===== src/rtl/rast_iter_pkg.sv =====
// Shared types for the sample iterator: FSM states, subsample encodings, bbox struct and step helper.
package rast_iter_pkg;

    localparam int unsigned SigFig = 24;
    localparam int unsigned Radix  = 10;

    typedef enum logic [0:0] {
        StWait,
        StTest
    } iter_state_e;

    localparam logic [3:0] SubStep1 = 4'b1000;
    localparam logic [3:0] SubStep2 = 4'b0100;
    localparam logic [3:0] SubStep4 = 4'b0010;
    localparam logic [3:0] SubStep8 = 4'b0001;

    typedef struct packed {
        logic [SigFig-1:0] ll_x;
        logic [SigFig-1:0] ll_y;
        logic [SigFig-1:0] ur_x;
        logic [SigFig-1:0] ur_y;
    } bbox_t;

    // Anything that is not exactly one-hot falls back to a full-pixel step.
    function automatic logic [SigFig-1:0] step_from_subsample(input logic [3:0] sub,
                                                              input int unsigned radix);
        int unsigned k;
        case (sub)
            SubStep2: k = 1;
            SubStep4: k = 2;
            SubStep8: k = 3;
            default:  k = 0;
        endcase
        return {{(SigFig-1){1'b0}}, 1'b1} << (radix - k);
    endfunction

endpackage


===== src/rtl/sample_step_gen.sv =====
// Combinational raster step: next sample position and last-sample flag for the current box.
module sample_step_gen #(
    parameter int unsigned SIGFIG = 24
) (
    input  logic [SIGFIG-1:0] x_i,
    input  logic [SIGFIG-1:0] y_i,
    input  logic [SIGFIG-1:0] ll_x_i,
    input  logic [SIGFIG-1:0] ur_x_i,
    input  logic [SIGFIG-1:0] ur_y_i,
    input  logic [SIGFIG-1:0] step_i,
    output logic [SIGFIG-1:0] next_x_o,
    output logic [SIGFIG-1:0] next_y_o,
    output logic              last_o
);

    // One extra bit so x+step near the positive edge cannot wrap negative.
    logic signed [SIGFIG:0] x_inc;
    logic signed [SIGFIG:0] y_inc;
    logic signed [SIGFIG:0] ur_x_ext;
    logic signed [SIGFIG:0] ur_y_ext;
    logic                   x_fits;
    logic                   y_fits;

    always_comb begin
        x_inc    = $signed({x_i[SIGFIG-1], x_i}) + $signed({1'b0, step_i});
        y_inc    = $signed({y_i[SIGFIG-1], y_i}) + $signed({1'b0, step_i});
        ur_x_ext = $signed({ur_x_i[SIGFIG-1], ur_x_i});
        ur_y_ext = $signed({ur_y_i[SIGFIG-1], ur_y_i});
        x_fits   = (x_inc <= ur_x_ext);
        y_fits   = (y_inc <= ur_y_ext);
        next_x_o = x_fits ? x_inc[SIGFIG-1:0] : ll_x_i;
        next_y_o = x_fits ? y_i : y_inc[SIGFIG-1:0];
        last_o   = !x_fits && !y_fits;
    end

endmodule


===== src/rtl/sample_iter_ctrl.sv =====
// Walks sample positions across one bounding box in raster order with downstream backpressure.
// Optional SAMP_ITER_PERF_EN adds saturating handshake and stall counters.
module sample_iter_ctrl
    import rast_iter_pkg::*;
#(
    parameter int unsigned SIGFIG = SigFig,
    parameter int unsigned RADIX  = Radix,
    parameter int unsigned TAG_W  = 8
) (
    input  logic              clk,
    input  logic              rst,
    input  logic              box_valid_i,
    input  logic [SIGFIG-1:0] box_ll_x_i,
    input  logic [SIGFIG-1:0] box_ll_y_i,
    input  logic [SIGFIG-1:0] box_ur_x_i,
    input  logic [SIGFIG-1:0] box_ur_y_i,
    input  logic [TAG_W-1:0]  box_tag_i,
    input  logic [3:0]        subsample_i,
    output logic              halt_o,
    input  logic              samp_ready_i,
    output logic              samp_valid_o,
    output logic [SIGFIG-1:0] samp_x_o,
    output logic [SIGFIG-1:0] samp_y_o,
    output logic [TAG_W-1:0]  samp_tag_o,
    output logic              samp_last_o
`ifdef SAMP_ITER_PERF_EN
    ,
    output logic [31:0]       perf_samples_o,
    output logic [31:0]       perf_stall_o
`endif
);

    iter_state_e       state_q, state_d;
    bbox_t             box_q, box_d;
    logic [TAG_W-1:0]  tag_q, tag_d;
    logic [SIGFIG-1:0] step_q, step_d;
    logic [SIGFIG-1:0] x_q, x_d;
    logic [SIGFIG-1:0] y_q, y_d;

    logic [SIGFIG-1:0] next_x;
    logic [SIGFIG-1:0] next_y;
    logic              step_last;
    logic              degenerate;

    assign degenerate = ($signed(box_ur_x_i) < $signed(box_ll_x_i)) ||
                        ($signed(box_ur_y_i) < $signed(box_ll_y_i));

    sample_step_gen #(
        .SIGFIG(SIGFIG)
    ) u_step_gen (
        .x_i     (x_q),
        .y_i     (y_q),
        .ll_x_i  (box_q.ll_x),
        .ur_x_i  (box_q.ur_x),
        .ur_y_i  (box_q.ur_y),
        .step_i  (step_q),
        .next_x_o(next_x),
        .next_y_o(next_y),
        .last_o  (step_last)
    );

    always_comb begin
        state_d = state_q;
        box_d   = box_q;
        tag_d   = tag_q;
        step_d  = step_q;
        x_d     = x_q;
        y_d     = y_q;
        unique case (state_q)
            StWait: begin
                if (box_valid_i && !degenerate) begin
                    box_d.ll_x = box_ll_x_i;
                    box_d.ll_y = box_ll_y_i;
                    box_d.ur_x = box_ur_x_i;
                    box_d.ur_y = box_ur_y_i;
                    tag_d      = box_tag_i;
                    step_d     = step_from_subsample(subsample_i, RADIX);
                    x_d        = box_ll_x_i;
                    y_d        = box_ll_y_i;
                    state_d    = StTest;
                end
            end
            StTest: begin
                if (samp_ready_i) begin
                    if (step_last) begin
                        state_d = StWait;
                    end else begin
                        x_d = next_x;
                        y_d = next_y;
                    end
                end
            end
            default: state_d = StWait;
        endcase
    end

    always_ff @(posedge clk) begin
        if (rst) begin
            state_q <= StWait;
            box_q   <= '0;
            tag_q   <= '0;
            step_q  <= '0;
            x_q     <= '0;
            y_q     <= '0;
        end else begin
            state_q <= state_d;
            box_q   <= box_d;
            tag_q   <= tag_d;
            step_q  <= step_d;
            x_q     <= x_d;
            y_q     <= y_d;
        end
    end

    assign halt_o       = (state_q == StTest);
    assign samp_valid_o = (state_q == StTest);
    assign samp_x_o     = x_q;
    assign samp_y_o     = y_q;
    assign samp_tag_o   = tag_q;
    assign samp_last_o  = (state_q == StTest) && step_last;

`ifdef SAMP_ITER_PERF_EN
    logic [31:0] perf_samples_q;
    logic [31:0] perf_stall_q;

    always_ff @(posedge clk) begin
        if (rst) begin
            perf_samples_q <= '0;
            perf_stall_q   <= '0;
        end else begin
            if (samp_valid_o && samp_ready_i && (perf_samples_q != '1)) begin
                perf_samples_q <= perf_samples_q + 32'd1;
            end
            if (samp_valid_o && !samp_ready_i && (perf_stall_q != '1)) begin
                perf_stall_q <= perf_stall_q + 32'd1;
            end
        end
    end

    assign perf_samples_o = perf_samples_q;
    assign perf_stall_o   = perf_stall_q;
`endif

endmodule


===== config.mk =====
export PLATFORM = ihp-sg13g2
export DESIGN_NAME = sample_iter_ctrl
export DESIGN_NICKNAME = d
export VERILOG_FILES = /design/src/rtl/rast_iter_pkg.sv /design/src/rtl/sample_step_gen.sv /design/src/rtl/sample_iter_ctrl.sv
export SDC_FILE = /design/constraint.sdc
export NUM_CORES = 1
export LEC_CHECK = 0
export BUFFER_PORTS_ARGS = -buffer_cell sg13g2_buf_2
export CORE_ASPECT_RATIO = 2
export CORE_MARGIN = 22
export CORE_UTILIZATION = 64
export CTS_CLUSTER_DIAMETER = 60
export DETAILED_ROUTE_END_ITERATION = 16
export GPL_TIMING_DRIVEN = 0
export PLACE_DENSITY = 0.89
export RECOVER_POWER = 50
export SLEW_MARGIN = 20
export SYNTH_ARGS = -nofsm -noshare
export SYNTH_HDL_FRONTEND = slang
export SYNTH_SLANG_ARGS = --single-unit

===== constraint.sdc =====
create_clock -name clk -period 3.9 [get_ports clk]
set_clock_uncertainty 0.1 [all_clocks]
set_input_delay 0.195 -clock clk [delete_from_list [all_inputs] [get_ports clk]]
set_output_delay 0.195 -clock clk [all_outputs]
set_load 0.005 [all_outputs]

* Word level (Yosys, flattened, before mapping)
Cells that the tools add are included.
** Word-level totals
- Bits in registers :: 153
- Input port bits :: 112
- Output and inout bits :: 59
- Word-level logic and storage cells :: 51
** Cells by class
- Add/subtract/negate cells :: 3
- Order comparisons :: 4
- Eq/ne operators :: 7
- Shift-type cells :: 1
- Mux-type cells :: 17
- Bitwise gates (word level) :: 1
- Reductions and logical operators :: 10
** Operator list (number)
- 24-bit 2-to-1 mux :: 8
- 24-bit one-hot mux with 2 select lines :: 2
- 32-bit 2-to-1 mux :: 2
- 24-bit by 25-bit adder with 25-bit output :: 2
- 25-bit by 24-bit less-or-equal comparator with 1-bit output :: 2
- 24-bit less-than comparator :: 2
- 1-bit by 32-bit left shift with 24-bit output, first input constant :: 1
- 4-bit by 32-bit subtractor with 32-bit output, first input constant :: 1
- 2-bit != test, second input constant :: 4
- 2-bit one-hot mux with 3 select lines :: 1
- 4-bit by 1-bit equality test with 1-bit output, second input constant :: 1
- 4-bit by 2-bit equality test with 1-bit output, second input constant :: 1
- 4-bit by 3-bit equality test with 1-bit output, second input constant :: 1
- 4-bit AND reduction :: 1
- 1-bit logical AND :: 3
- 1-bit logical NOT :: 3
- 1-bit 2-to-1 mux :: 3
- 3-bit AND reduction :: 1
- 1-bit one-hot mux with 2 select lines :: 1
- 2-bit AND reduction :: 1
- 1-bit logical OR :: 1
- 1-bit NOT :: 1

* Longest topological paths before layout
Gate-level depths: netlist (run 1).
- Depth after elaboration :: 8
- Depth in mapped cells :: 21
- Gate-level depth less buffers :: 13

* By module
From an unflattened synthesis (run 1), not the netlist that was laid out.
** Unflattened totals
- Cells, all modules :: 1889
- Area total of the unflattened synthesis :: 23905.6 sq um
** Modules (own cells, without submodules)
- sample_iter_ctrl :: instances 1, cells an instance 857, area an instance 13399.2 sq um, sequential area each 6515.5 sq um
- sample_step_gen :: instances 1, cells an instance 1032, area an instance 10506.4 sq um, sequential area each 0.0 sq um

* Worst setup path after synthesis (run 1)
Ideal clock, no wire load.
- Path type :: register to register
- Start :: reg step_q[7]
- End :: reg y_q[9] (netlist: samp_y_o[9])
- Arrival time :: 2275 ps
- Slack :: 1400 ps
- Cell stages (with the launch flop) :: 20
- Buffers on the path :: 7
- Clock period less this slack :: 2500 ps
- Cells stage by stage :: dfrbpq_1 buf_8 a22oi_1 buf_4 or4_1 buf_4 a21o_1 buf_4 nor3_1 o21ai_1 a221oi_1 nand4_1 and4_1 buf_2 a221oi_1 buf_2 a221oi_1 buf_4 mux2_1 nor2b_1
** On the way
- Word-level cells in the longest chain between the ends :: 6
- Elaborated cells between the ends (all ways) :: 14
- Classes of those cells :: add/sub: 2; order compare: 2; eq/ne: 2; mux: 4; reduce/logical: 4
** Ends and longest elaborated chain
- start, declared :: line sample_iter_ctrl.sv:36 : logic [SIGFIG-1:0] step_q, step_d;
- start signal, assigned :: line sample_iter_ctrl.sv:109 : step_q <= step_d;
- 24-bit by 25-bit adder with 25-bit output (on tied branches) :: line sample_step_gen.sv:25, sample_step_gen.sv:26
- 25-bit by 24-bit less-or-equal comparator with 1-bit output (on tied branches) :: line sample_step_gen.sv:29, sample_step_gen.sv:30
- 1-bit logical NOT :: line sample_step_gen.sv:33 : last_o = !x_fits && !y_fits;
- 1-bit logical AND :: line sample_step_gen.sv:33
- 2-bit != test (no source line)
- 4-bit AND reduction (no source line)
- end signal, assigned :: line sample_iter_ctrl.sv:111 : y_q <= y_d;
- end, declared :: line sample_iter_ctrl.sv:38 : logic [SIGFIG-1:0] y_q, y_d;
Parallel ways exist; a longest one is shown, timed or not. The select of a mux whose other input is x is not followed.
A chain may end at the register's enable or synchronous reset.

* Final worst setup path (run 1)
- Start :: reg step_q[7]
- End :: out samp_last_o
** On the way
- Word-level cells in the longest chain between the ends :: 5
- Elaborated cells between the ends (all ways) :: 8
- Classes of those cells :: add/sub: 2; order compare: 2; reduce/logical: 4
** Ends and longest elaborated chain
- 24-bit by 25-bit adder with 25-bit output (on tied branches) :: line sample_step_gen.sv:25, sample_step_gen.sv:26
- 25-bit by 24-bit less-or-equal comparator with 1-bit output (on tied branches) :: line sample_step_gen.sv:29, sample_step_gen.sv:30
- 1-bit logical NOT :: line sample_step_gen.sv:33
- 1-bit logical AND (*) :: line sample_step_gen.sv:33
- 1-bit logical AND (*) :: line sample_iter_ctrl.sv:120 : assign samp_last_o = (state_q == StTest) && step_last;
- end, declared :: line sample_iter_ctrl.sv:25 : output logic samp_last_o
Mark *: on every way between the ends. The rest lies on a longest branch, timed or not.

==> summary.txt, run 1 <==
Synth
  – Number of synthesized register bits: 133
  – Ys Warns: 1
  – Count of cell types in the netlist: 36
  – Cells after Synth: 1509
  – Top FF cell, synth: dfrbpq_1
  – Syn Area/Cell: 12.8 sq um
  – Synthesized cell area: 19400 sq um
  – Register area share after synthesis: 33.7%

Timing
  – Final Hold Vio Count: 0
  – Setup TNS Final: 0 ns
  – Setup ws final: 0.134 ns
  – Final Cycle Share: 96.6%
  – Final count of negative-setup-slack endpoints: 0
  – Slew Limit Fails: 0
  – RSZ-0062 raised after global routing: false
  – Pins over their fanout limit: 1
  – Worst slew pin tran: 0.379 ns
  – Min cycle time layout: 3.77 ns
  – FMAX: 266 MHz
  – Relative slew slack: 84.9%

Critical path
  – FF-to-FF setup slack: 0.30 ns
  – Critical path's slowest cell: nor4_2
  – Crit path DAT: 3.47 ns
  – Setup CP Type: reg2out
  – Worst EP required: 3.61 ns
  – Critical R2R Capture: samp_x_o[13]
  – Worst Reg-to-Reg Cells: 20
  – CP max stage delay: 0.30 ns
  – Worst path top cell family by delay: buffers and inverters
  – Worst R2R Start: step_q[7]
  – CP most frequent cell: buf_2
  – Crit path depth: 22
  – CP Launch Type: flop
  – Critical path, cell by cell: buf_8 > buf_2 > a22oi_1 > buf_4 > buf_1 > nor4_2 > o21ai_1 > mux2_1 > nand3_1 > nor4_2 > buf_8 > nand4_1 > and4_1 > buf_2 > a21o_1 > buf_2 > nand3_1 > buf_4 > inv_4 > buf_4 > buf_2 > buf_2
  – WP buf/inv: 12
  – Crit. End Element: primary output
  – Worst-path fanout max: 8

Hold path
  – Worst Hold Class: in2reg
  – Hold path depth: 4
  – Worst hold start: box_ll_y_i[10]
  – Hold EP: samp_y_o[10]

Global route
  – Vias in the first global route: 12500
  – Initial antenna violation count: 0
  – Gr usage total: 17.2%
  – First-pass GRT wire length: 92700 microns
  – Total gr overflow: 0
  – Largest net degree at the start of global routing: 17

Clock tree
  – Sink Count: 133
  – Worst-Skew Late Latency: 0.37 ns
  – H-tree depth: 5
  – TritonCTS Buffers: 49
  – Maximum clock path buffer count: 3
  – CTS root buf: buf_8
  – CTS clk-pin slew, worst paths: 0.02 ns
  – TritonCTS clock tree: built

Route
  – Routed length on Metal4: 13000 microns
  – DRT Metal2 WL: 28500 microns
  – Avg WL per Cell: 30.9 microns
  – DRC violations left: 0
  – Pre-antenna DRT Iters: 5
  – Initial DRC count: 1425
  – Final WL: 63100 microns
  – Metal3 routed WL: 21400 microns
  – DR vias: 14100
  – DR vias/cell: 6.87
  – Antenna-violating nets left: 0

Floorplanning
  – IO Pins: 171
  – Core ar.: 29600 sq um
  – Die X: 167 microns
  – Die Y: 290 microns
  – # rows: 64
  – Starting Density: 65.3%
  – Tap Cells: 0
  – Die ar.: 48400 sq um

Place
  – Place WS: -0.0742 ns
  – PortBufs: 169
  – Dpl hpwl: 47000 microns
  – Routability cong.: 0.564

Final layout
  – Final nets: 2155
  – Core Util, Final: 86.1%
  – Commonest non-fill, non-tap cell in the layout: nand2_1
  – # diodes: 0
  – Most frequent cells in the layout: 242 x nand2_1, 223 x buf_1, 175 x a21oi_1, 138 x buf_2, 136 x o21ai_1
  – Area Growth Syn to Fin: 31.8%
  – Share of cells above drive strength 1: 10.7%

Pwr
  – Design Power: 4.78 mW
  – Leak: 455 nW
  – Worst ir drop on vdd: 6.54 mV
  – PD cells: 187 nW/um^2

Run status
  – Failing checks: max-fanout violations
  – Status: finished with violations

Flow run
  – Max-Cap Viols: 0
## how the worst max path moves through the flow
stage / startpoint / to / slack [ns]
floorplan: step_q[7] / samp_y_o[9] / 1.40
global placement: samp_x_o[9] / samp_x_o[9] / 0.54
detailed placement: step_q[10] / samp_x_o[10] / -0.07
CTS: step_q[7] / samp_last_o / 0.07
global route: step_q[8] / samp_last_o / 0.003
finish: step_q[7] / samp_last_o / 0.13
## report_power, final
group | internal [mW] | total [mW] | switching (mW)
registers | 1.96 | 2.01 | 0.0489
logic | 0.428 | 1.01 | 0.585
clock network | 1.22 | 1.75 | 0.533
## routing by layer
layer,share of wire [%],track usage (%),vias up
Metal5,0.30,0,-
Metal4,21,6.73,31
Metal3,34,20.0,1466
Metal2,45,46.0,6337
Metal1,-,-,6232
## flip-flops by register name, indices dropped and copies added, names as in the netlist
signal      flops
samp_tag_o      8
box_q          72
step_q          4
halt_o          1
samp_y_o       24
samp_x_o       24
## cells in the mapped netlist (21+ instances only)
library cell	number	area share (%)
nor2_1	77	2.9
xor2_1	23	1.7
and2_1	33	1.5
nand3_1	43	2.0
nand2_1	243	9.1
nor2b_1	49	2.3
o21ai_1	136	6.4
a21oi_1	177	8.3
xnor2_1	29	2.2
nand2b_1	76	3.6
dfrbpq_1	133	34
a21o_1	34	2.2
a22oi_1	24	1.3
nor3_1	34	1.6
or2_1	22	1.0
buf_2	21	0.98
inv_1	83	2.3
buf_1	85	3.2
nand4_1	28	1.6
mux2_1	33	3.1
a221oi_1	41	3.1
## worst min-delay path: stages
cell and delay [ns]:
buf_2 0.07, a21oi_1 0.08, mux2_1 0.09, nor2_1 0.03
## cell families (layout without fill, tap and decap cells)
family                 Yosys count  count (layout)  share of synthesized area, %
multiplexers                    33              33                          3.09
flip-flops                     133             133                          33.7
buffers and inverters          207             612                          7.93
AO/OA/AOI/OAI                  415             415                          21.6
AND/OR/NAND/NOR                668             668                          29.8
other                            1             133                        0.0375
XOR/XNOR                        52              52                          3.90
## layout make-up
cell class              instances  area, sq um
flip-flops and latches        133         6520
tie cells                     133          965
repair buffers                351         3640
clock buffers                  49         1500
multi-input cells            1168        11300
inverters                      84          463
fillers                      1103         4110
plain buffers                 123         1070
clock inverters                 5         27.2
## stage by stage
| step | hold slack (ns) | cells | cell area (sq um) |
|---|---|---|---|
| after floorplan | 0.177 | 1641 | 20300 |
| after global placement | 0.185 | 1810 | 21800 |
| after detailed placement | 0.188 | 1886 | 22400 |
| after CTS | 0.00104 | 2038 | 25500 |
| after global routing | 0.0293 | 2046 | 25500 |
| final | 0.0410 | 2046 | 25500 |
## what timing repair did
item / in CTS / in global routing
cloned: 0 / 0
resized for setup: 5 / 7
setup buffers: 3 / 8
endpoints found under the hold margin: 94 / 0
endpoints found under the setup margin: 17 / 7
pin swaps: 3 / 3
hold buffers: 95 / 0
Power figures use the tool's default switching activity.
==> run 2: changes to the inputs <==
CORE_MARGIN = default   (was 22)
==> run 2 against run 1 <==
The flow finishes with violations (max-fanout violations, negative setup slack). Non-clock buffer count rose by 10. Die area fell by 8.3%. Critical path depth fell by 2. Routed wire length rose by 5.1%. Sequential cell count did not move. Combinational power rose by 4%. Critical endpoint unchanged. Largest cell class unchanged. Highest routed layer unchanged.
==> summary.txt, run 2 (synthesis results as in run 1) <==
Final layout
  – # diodes: 0 (unchanged)
  – Area Growth Syn to Fin: 32.3%
  – FF/Latch Area: 6520 sq um (unchanged)
  – Max reg flops: 72 (unchanged)
  – Reg with most FFs: box_q
  – Commonest non-fill, non-tap cell in the layout: nand2_1
  – Share of cells above drive strength 1: 10.9% (+0.19 points)
  – Most frequent cells in the layout: 242 x nand2_1, 228 x buf_1, 177 x a21oi_1, 141 x buf_2, 136 x o21ai_1
  – Final nets: 2165 (+0.46%)
  – Filler instances: 1029 (-6.7%)
  – Multi-input logic area: 11300 sq um (about the same)

Timing
  – Final Cycle Share: 101% (+4.0 points)
  – Setup ws final: -0.0215 ns (-0.155 ns)
  – Worst slew pin tran: 0.374 ns (-0.00497 ns)
  – Final count of negative-setup-slack endpoints: 1 (+1)
  – Pins over their fanout limit: 1 (unchanged)
  – Relative slew slack: 85.1% (+0.20 points)
  – Final Hold Vio Count: 0 (unchanged)
  – Min cycle time layout: 3.92 ns (+0.155 ns)
  – Setup TNS Final: -0.0215 ns (-0.0215 ns)
  – Slew Limit Fails: 0 (unchanged)
  – FMAX: 255 MHz (-4.0%)

Pwr
  – PD cells: 189 nW/um^2 (+0.69%)
  – Leak: 458 nW (+0.65%)
  – Worst ir drop on vdd: 7.42 mV (+13%)
  – Design Power: 4.83 mW (+1.1%)

Floorplanning
  – Die ar.: 44400 sq um (-8.3%)
  – Die Y: 281 microns (-3.1%)
  – Starting Density: 65.3% (unchanged)
  – # rows: 64 (unchanged)
  – Core ar.: 29600 sq um (unchanged)
  – Tap Cells: 0 (unchanged)
  – Die X: 158 microns (-5.4%)
  – IO Pins: 171 (unchanged)

Run status
  – Status: finished with violations
  – Failing checks: max-fanout violations, negative setup slack

Global route
  – Vias in the first global route: 12700 (+1.5%)
  – Initial antenna violation count: 0 (unchanged)
  – First-pass GRT wire length: 95500 microns (+3.1%)
  – Gr usage total: 19.3% (+2.1 points)
  – Total gr overflow: 0 (unchanged)
  – Largest net degree at the start of global routing: 17 (unchanged)

Hold path
  – Hold path depth: 4 (unchanged)
  – Worst hold start: subsample_i[3]
  – Worst Hold Class: in2reg

Critical path
  – CP max stage delay: 0.30 ns (about the same)
  – Crit. Startpoint: step_q[7]
  – CP Capture Point: samp_last_o
  – Worst Reg-to-Reg Cells: 20 (unchanged)
  – FF-to-FF setup slack: 0.08 ns (-0.22 ns)
  – Worst-path fanout max: 8 (unchanged)
  – Crit. End Element: primary output
  – CP Launch Type: flop
  – Critical path, cell by cell: buf_8 > buf_2 > a22oi_1 > buf_4 > buf_1 > nor4_2 > o21ai_1 > xnor2_1 > a21o_1 > nor2_1 > a21oi_1 > o21ai_1 > a21o_1 > buf_2 > nand3_1 > buf_4 > inv_4 > buf_4 > buf_2 > buf_2
  – Critical R2R Capture: samp_x_o[19]
  – CP most frequent cell: buf_2
  – Worst R2R Start: step_q[7]
  – Critical path's slowest cell: nor4_2
  – Setup CP Type: reg2out
  – Worst EP required: 3.61 ns (about the same)
  – Crit path DAT: 3.63 ns (+0.16 ns)

Place
  – Place WS: -0.0256 ns (+0.0486 ns)
  – Dpl hpwl: 46200 microns (-1.7%)
  – Routability cong.: 0.567 (+0.51%)
  – PortBufs: 169 (unchanged)

Clock tree
  – CTS root buf: buf_8
  – Worst-Skew Late Latency: 0.38 ns (about the same)
  – Maximum clock path buffer count: 3 (unchanged)
  – TritonCTS Buffers: 49 (unchanged)
  – Sink Count: 133 (unchanged)
  – TritonCTS clock tree: built
  – CTS clk-pin slew, worst paths: 0.03 ns (about the same)
  – H-tree depth: 5 (unchanged)

Route
  – DRC violations left: 0 (unchanged)
  – Initial DRC count: 1968 (+38%)
  – DR vias: 14700 (+4.3%)
  – Pre-antenna DRT Iters: 5 (unchanged)
  – Final WL: 66300 microns (+5.1%)
  – DR vias/cell: 7.14 (+3.8%)
  – Antenna-violating nets left: 0 (unchanged)
  – Avg WL per Cell: 32.3 microns (+4.6%)

Flow run
  – Max-Cap Viols: 0 (unchanged)
-- run 2: through the flow --
stage / util (%) / area, sq um / instances / hold slack (ns)
global route: 86.5 / 25600 / 2056 / 0.00203
CTS: 86.2 / 25500 / 2038 / 0.00286
global placement: 73.8 / 21800 / 1810 / 0.185
finish: 86.5 / 25600 / 2056 / 0.0176
floorplan: - / 20300 / 1641 / 0.177
detailed placement: 75.6 / 22400 / 1886 / 0.191
-- run 2: metal layers --
layer	GRT usage, %	vias up	wire [microns]
Metal3	22.4	1766	21900
Metal1	-	6238	-
Metal5	0	-	475
Metal4	7.54	99	15500
Metal2	50.1	6574	28500
-- run 2: power by group --
part / internal (mW) / switching, mW / total, mW
clock network: 1.22 / 0.550 / 1.77
logic: 0.433 / 0.612 / 1.05
registers: 1.96 / 0.0502 / 2.01
-- run 2: final cells by class --
cell class	instances	area share, %
Timing Repair Buffer	361	14.6
Clock buffer	49	5.88
Tie cell	133	3.77
Sequential cell	133	25.5
Inverter	84	1.81
Buffer	123	4.19
Clock inverter	5	0.106
Multi-Input combinational cell	1168	44.2
-- run 2: worst max-delay path: cells and delay by family (launching register included) --
kind	cells	cell delay (ns)
compound gates	6	1.13
xor+xnor	1	0.19
buf+inv	10	1.22
flops	1	0.19
simple gates	3	0.53
-- run 2: worst min-delay path by stage --
stage	end	slack, ns
floorplan	box_q[95]	0.18
global placement	box_q[95]	0.19
detailed placement	box_q[80]	0.19
CTS	samp_x_o[7]	0.003
global route	step_q[8]	0.002
finish	step_q[8]	0.02
-- run 2: timing repair --
item | CTS | global route
endpoints found under the hold margin | 95 | 0
hold buffers | 95 | 0
pin swaps | 4 | 10
gates resized for setup | 3 | 12
endpoints found under the setup margin | 7 | 12
setup buffers | 3 | 18
==> run 3: changes to the inputs <==
CORE_UTILIZATION = 60   (was 64)
CTS_BUF_LIST = sg13g2_buf_4 sg13g2_buf_8   (was default)
PLACE_DENSITY = 0.84   (was 0.89)
clock period = 4.2 ns   (was 3.9 ns; I/O delays follow)
==> run 3 against run 2 <==
The flow finishes with violations (max-fanout violations). Combinational power decreased by 14%. Non-clock buffer count fell by 45. Sequential power down 7%. Global-route usage shrank 2.8 points. Sequential cell count is the same. Register-to-register slack better by 0.35 ns. Via count is 11% lower. Critical endpoint unchanged.
==> summary.txt, run 3 (synthesis results as in run 1) <==
Route
  – Avg WL per Cell: 28.8 microns (-11%)
  – DRC violations left: 0 (unchanged)
  – DR vias: 13100 (-11%)
  – Pre-antenna DRT Iters: 6 (+1)
  – Initial DRC count: 1419 (-28%)
  – Antenna-violating nets left: 0 (unchanged)
  – Final WL: 57900 microns (-13%)
  – DR vias/cell: 6.53 (-8.6%)

Global route
  – Gr usage total: 16.4% (-2.8 points)
  – First-pass GRT wire length: 86200 microns (-9.8%)
  – Initial antenna violation count: 0 (unchanged)
  – Vias in the first global route: 11800 (-6.7%)
  – Largest net degree at the start of global routing: 17 (unchanged)
  – Total gr overflow: 0 (unchanged)

Run status
  – Failing checks: max-fanout violations
  – Status: finished with violations

Floorplanning
  – Starting Density: 61.2% (-4.1 points)
  – Die Y: 289 microns (+2.9%)
  – IO Pins: 171 (unchanged)
  – Core ar.: 31600 sq um (+6.8%)
  – Die ar.: 46800 sq um (+5.5%)
  – # rows: 66 (+3.1%)
  – Tap Cells: 0 (unchanged)
  – Die X: 162 microns (+2.6%)

Timing
  – FMAX: 251 MHz
  – Hold Slack: 0.0154 ns (-0.00224 ns)
  – Setup ws final: 0.221 ns (+0.243 ns)
  – Final Cycle Share: 94.7%
  – Slew Limit Fails: 0 (unchanged)
  – Setup TNS Final: 0 ns (+0.0215 ns)
  – Final count of negative-setup-slack endpoints: 0 (-1)
  – Relative slew slack: 83.9% (-1.2 points)
  – Min cycle time layout: 3.98 ns
  – Pins over their fanout limit: 1 (unchanged)
  – Final Hold Vio Count: 0 (unchanged)
  – Worst slew pin tran: 0.404 ns (+0.0291 ns)

Critical path
  – Worst Reg-to-Reg Cells: 20 (unchanged)
  – Crit path DAT: 3.67 ns (+0.04 ns)
  – Setup CP Type: reg2out
  – CP Launch Type: flop
  – FF-to-FF setup slack: 0.43 ns (+0.35 ns)
  – Crit. End Element: primary output
  – Worst EP required: 3.89 ns (+0.28 ns)
  – Worst-path fanout max: 8 (unchanged)

Clock tree
  – CTS root buf: buf_8
  – TritonCTS clock tree: built
  – TritonCTS Buffers: 49 (unchanged)
  – Sink Count: 133 (unchanged)
  – CTS clk-pin slew, worst paths: 0.02 ns (about the same)
  – H-tree depth: 5 (unchanged)
  – Maximum clock path buffer count: 3 (unchanged)
  – Worst-Skew Late Latency: 0.30 ns (-0.08 ns)

Final layout
  – Core Util, Final: 77.9% (-8.5 points)
  – Multi-input logic area: 11300 sq um (-0.13%)
  – FF/Latch Area: 6520 sq um (unchanged)
  – Share of cells above drive strength 1: 10.3% (-0.55 points)
  – Design Area, Final: 24600 sq um (-3.8%)
  – # diodes: 0 (unchanged)
  – Filler instances: 1477 (+44%)
  – Most frequent cells in the layout: 243 x nand2_1, 223 x buf_1, 176 x a21oi_1, 136 x o21ai_1
  – Fin cells: 2011 (-2.2%)
  – Final nets: 2120 (-2.1%)
  – Max reg flops: 72 (unchanged)
  – Area Growth Syn to Fin: 27.3%
  – Reg with most FFs: box_q
  – Commonest non-fill, non-tap cell in the layout: nand2_1

Place
  – PortBufs: 169 (unchanged)
  – # placed instances: 1886 (unchanged)
  – Dpl hpwl: 46600 microns (+0.93%)
  – Routability cong.: 0.554 (-2.4%)
  – Place WS: 0.184 ns (+0.209 ns)
  – Area after DPL: 22400 sq um (unchanged)

Pwr
  – Leak: 581 nW (+27%)
  – PD cells: 165 nW/um^2 (-12%)
  – Worst ir drop on vdd: 5.04 mV (-32%)
  – Design Power: 4.07 mW (-16%)

Flow run
  – Max-Cap Viols: 0 (unchanged)

Hold path
  – Worst Hold Class: in2reg
  – Hold path depth: 3 (-1)
[run 3: what timing repair did]
item | CTS | global route
pin swaps | 0 | 2
endpoints found under the setup margin | 1 | 1
gates cloned | 0 | 0
hold endpoints to repair | 63 | 5
hold buffers | 63 | 5
resized for setup | 1 | 1
setup buffers | 0 | 3
[run 3: area by class of cell]
type	count	area share, %
clock buffer	49	4.69
buffer	123	4.35
tie	133	3.92
inverter	84	1.88
multi-input combinational	1168	45.9
timing repair buffer	316	12.7
sequential	133	26.5
clock inverter	5	0.110
[run 3: per-layer routing]
layer	share of wire (%)	track usage (%)	vias up	wire [microns]
Metal3	35	19.8	1032	20100
Metal4	16	4.36	7	9550
Metal1	-	-	6167	-
Metal2	49	44.5	5917	28200
Metal5	0.066	0	-	38
[run 3: report_power, final]
group	internal (mW)	switching, mW	total, mW
logic	0.382	0.516	0.898
clock network	0.856	0.451	1.31
registers	1.82	0.0447	1.87
[run 3: path summary, 6_finish.rpt]
check,startpoint,endpoint
max,step_q[10],samp_last_o
min,box_ur_y_i[17],box_q[17]
max reg2reg,step_q[10],samp_x_o[13]
min reg2reg,box_q[74],box_q[74]
[run 3: worst max-delay path, stage by stage, from the launching register on]
cell	delay [ns]
dfrbpq_1	0.18
buf_2	0.10
buf_1	0.19
o21ai_1	0.21
or4_1	0.18
buf_4	0.12
buf_1	0.21
nand2_1	0.23
o21ai_1	0.16
nand3_1	0.19
nor2_1	0.10
a21oi_1	0.18
o21ai_1	0.25
a21o_1	0.16
buf_2	0.12
nand3_1	0.10
buf_4	0.13
inv_4	0.07
buf_4	0.11
buf_1	0.22
buf_2	0.15
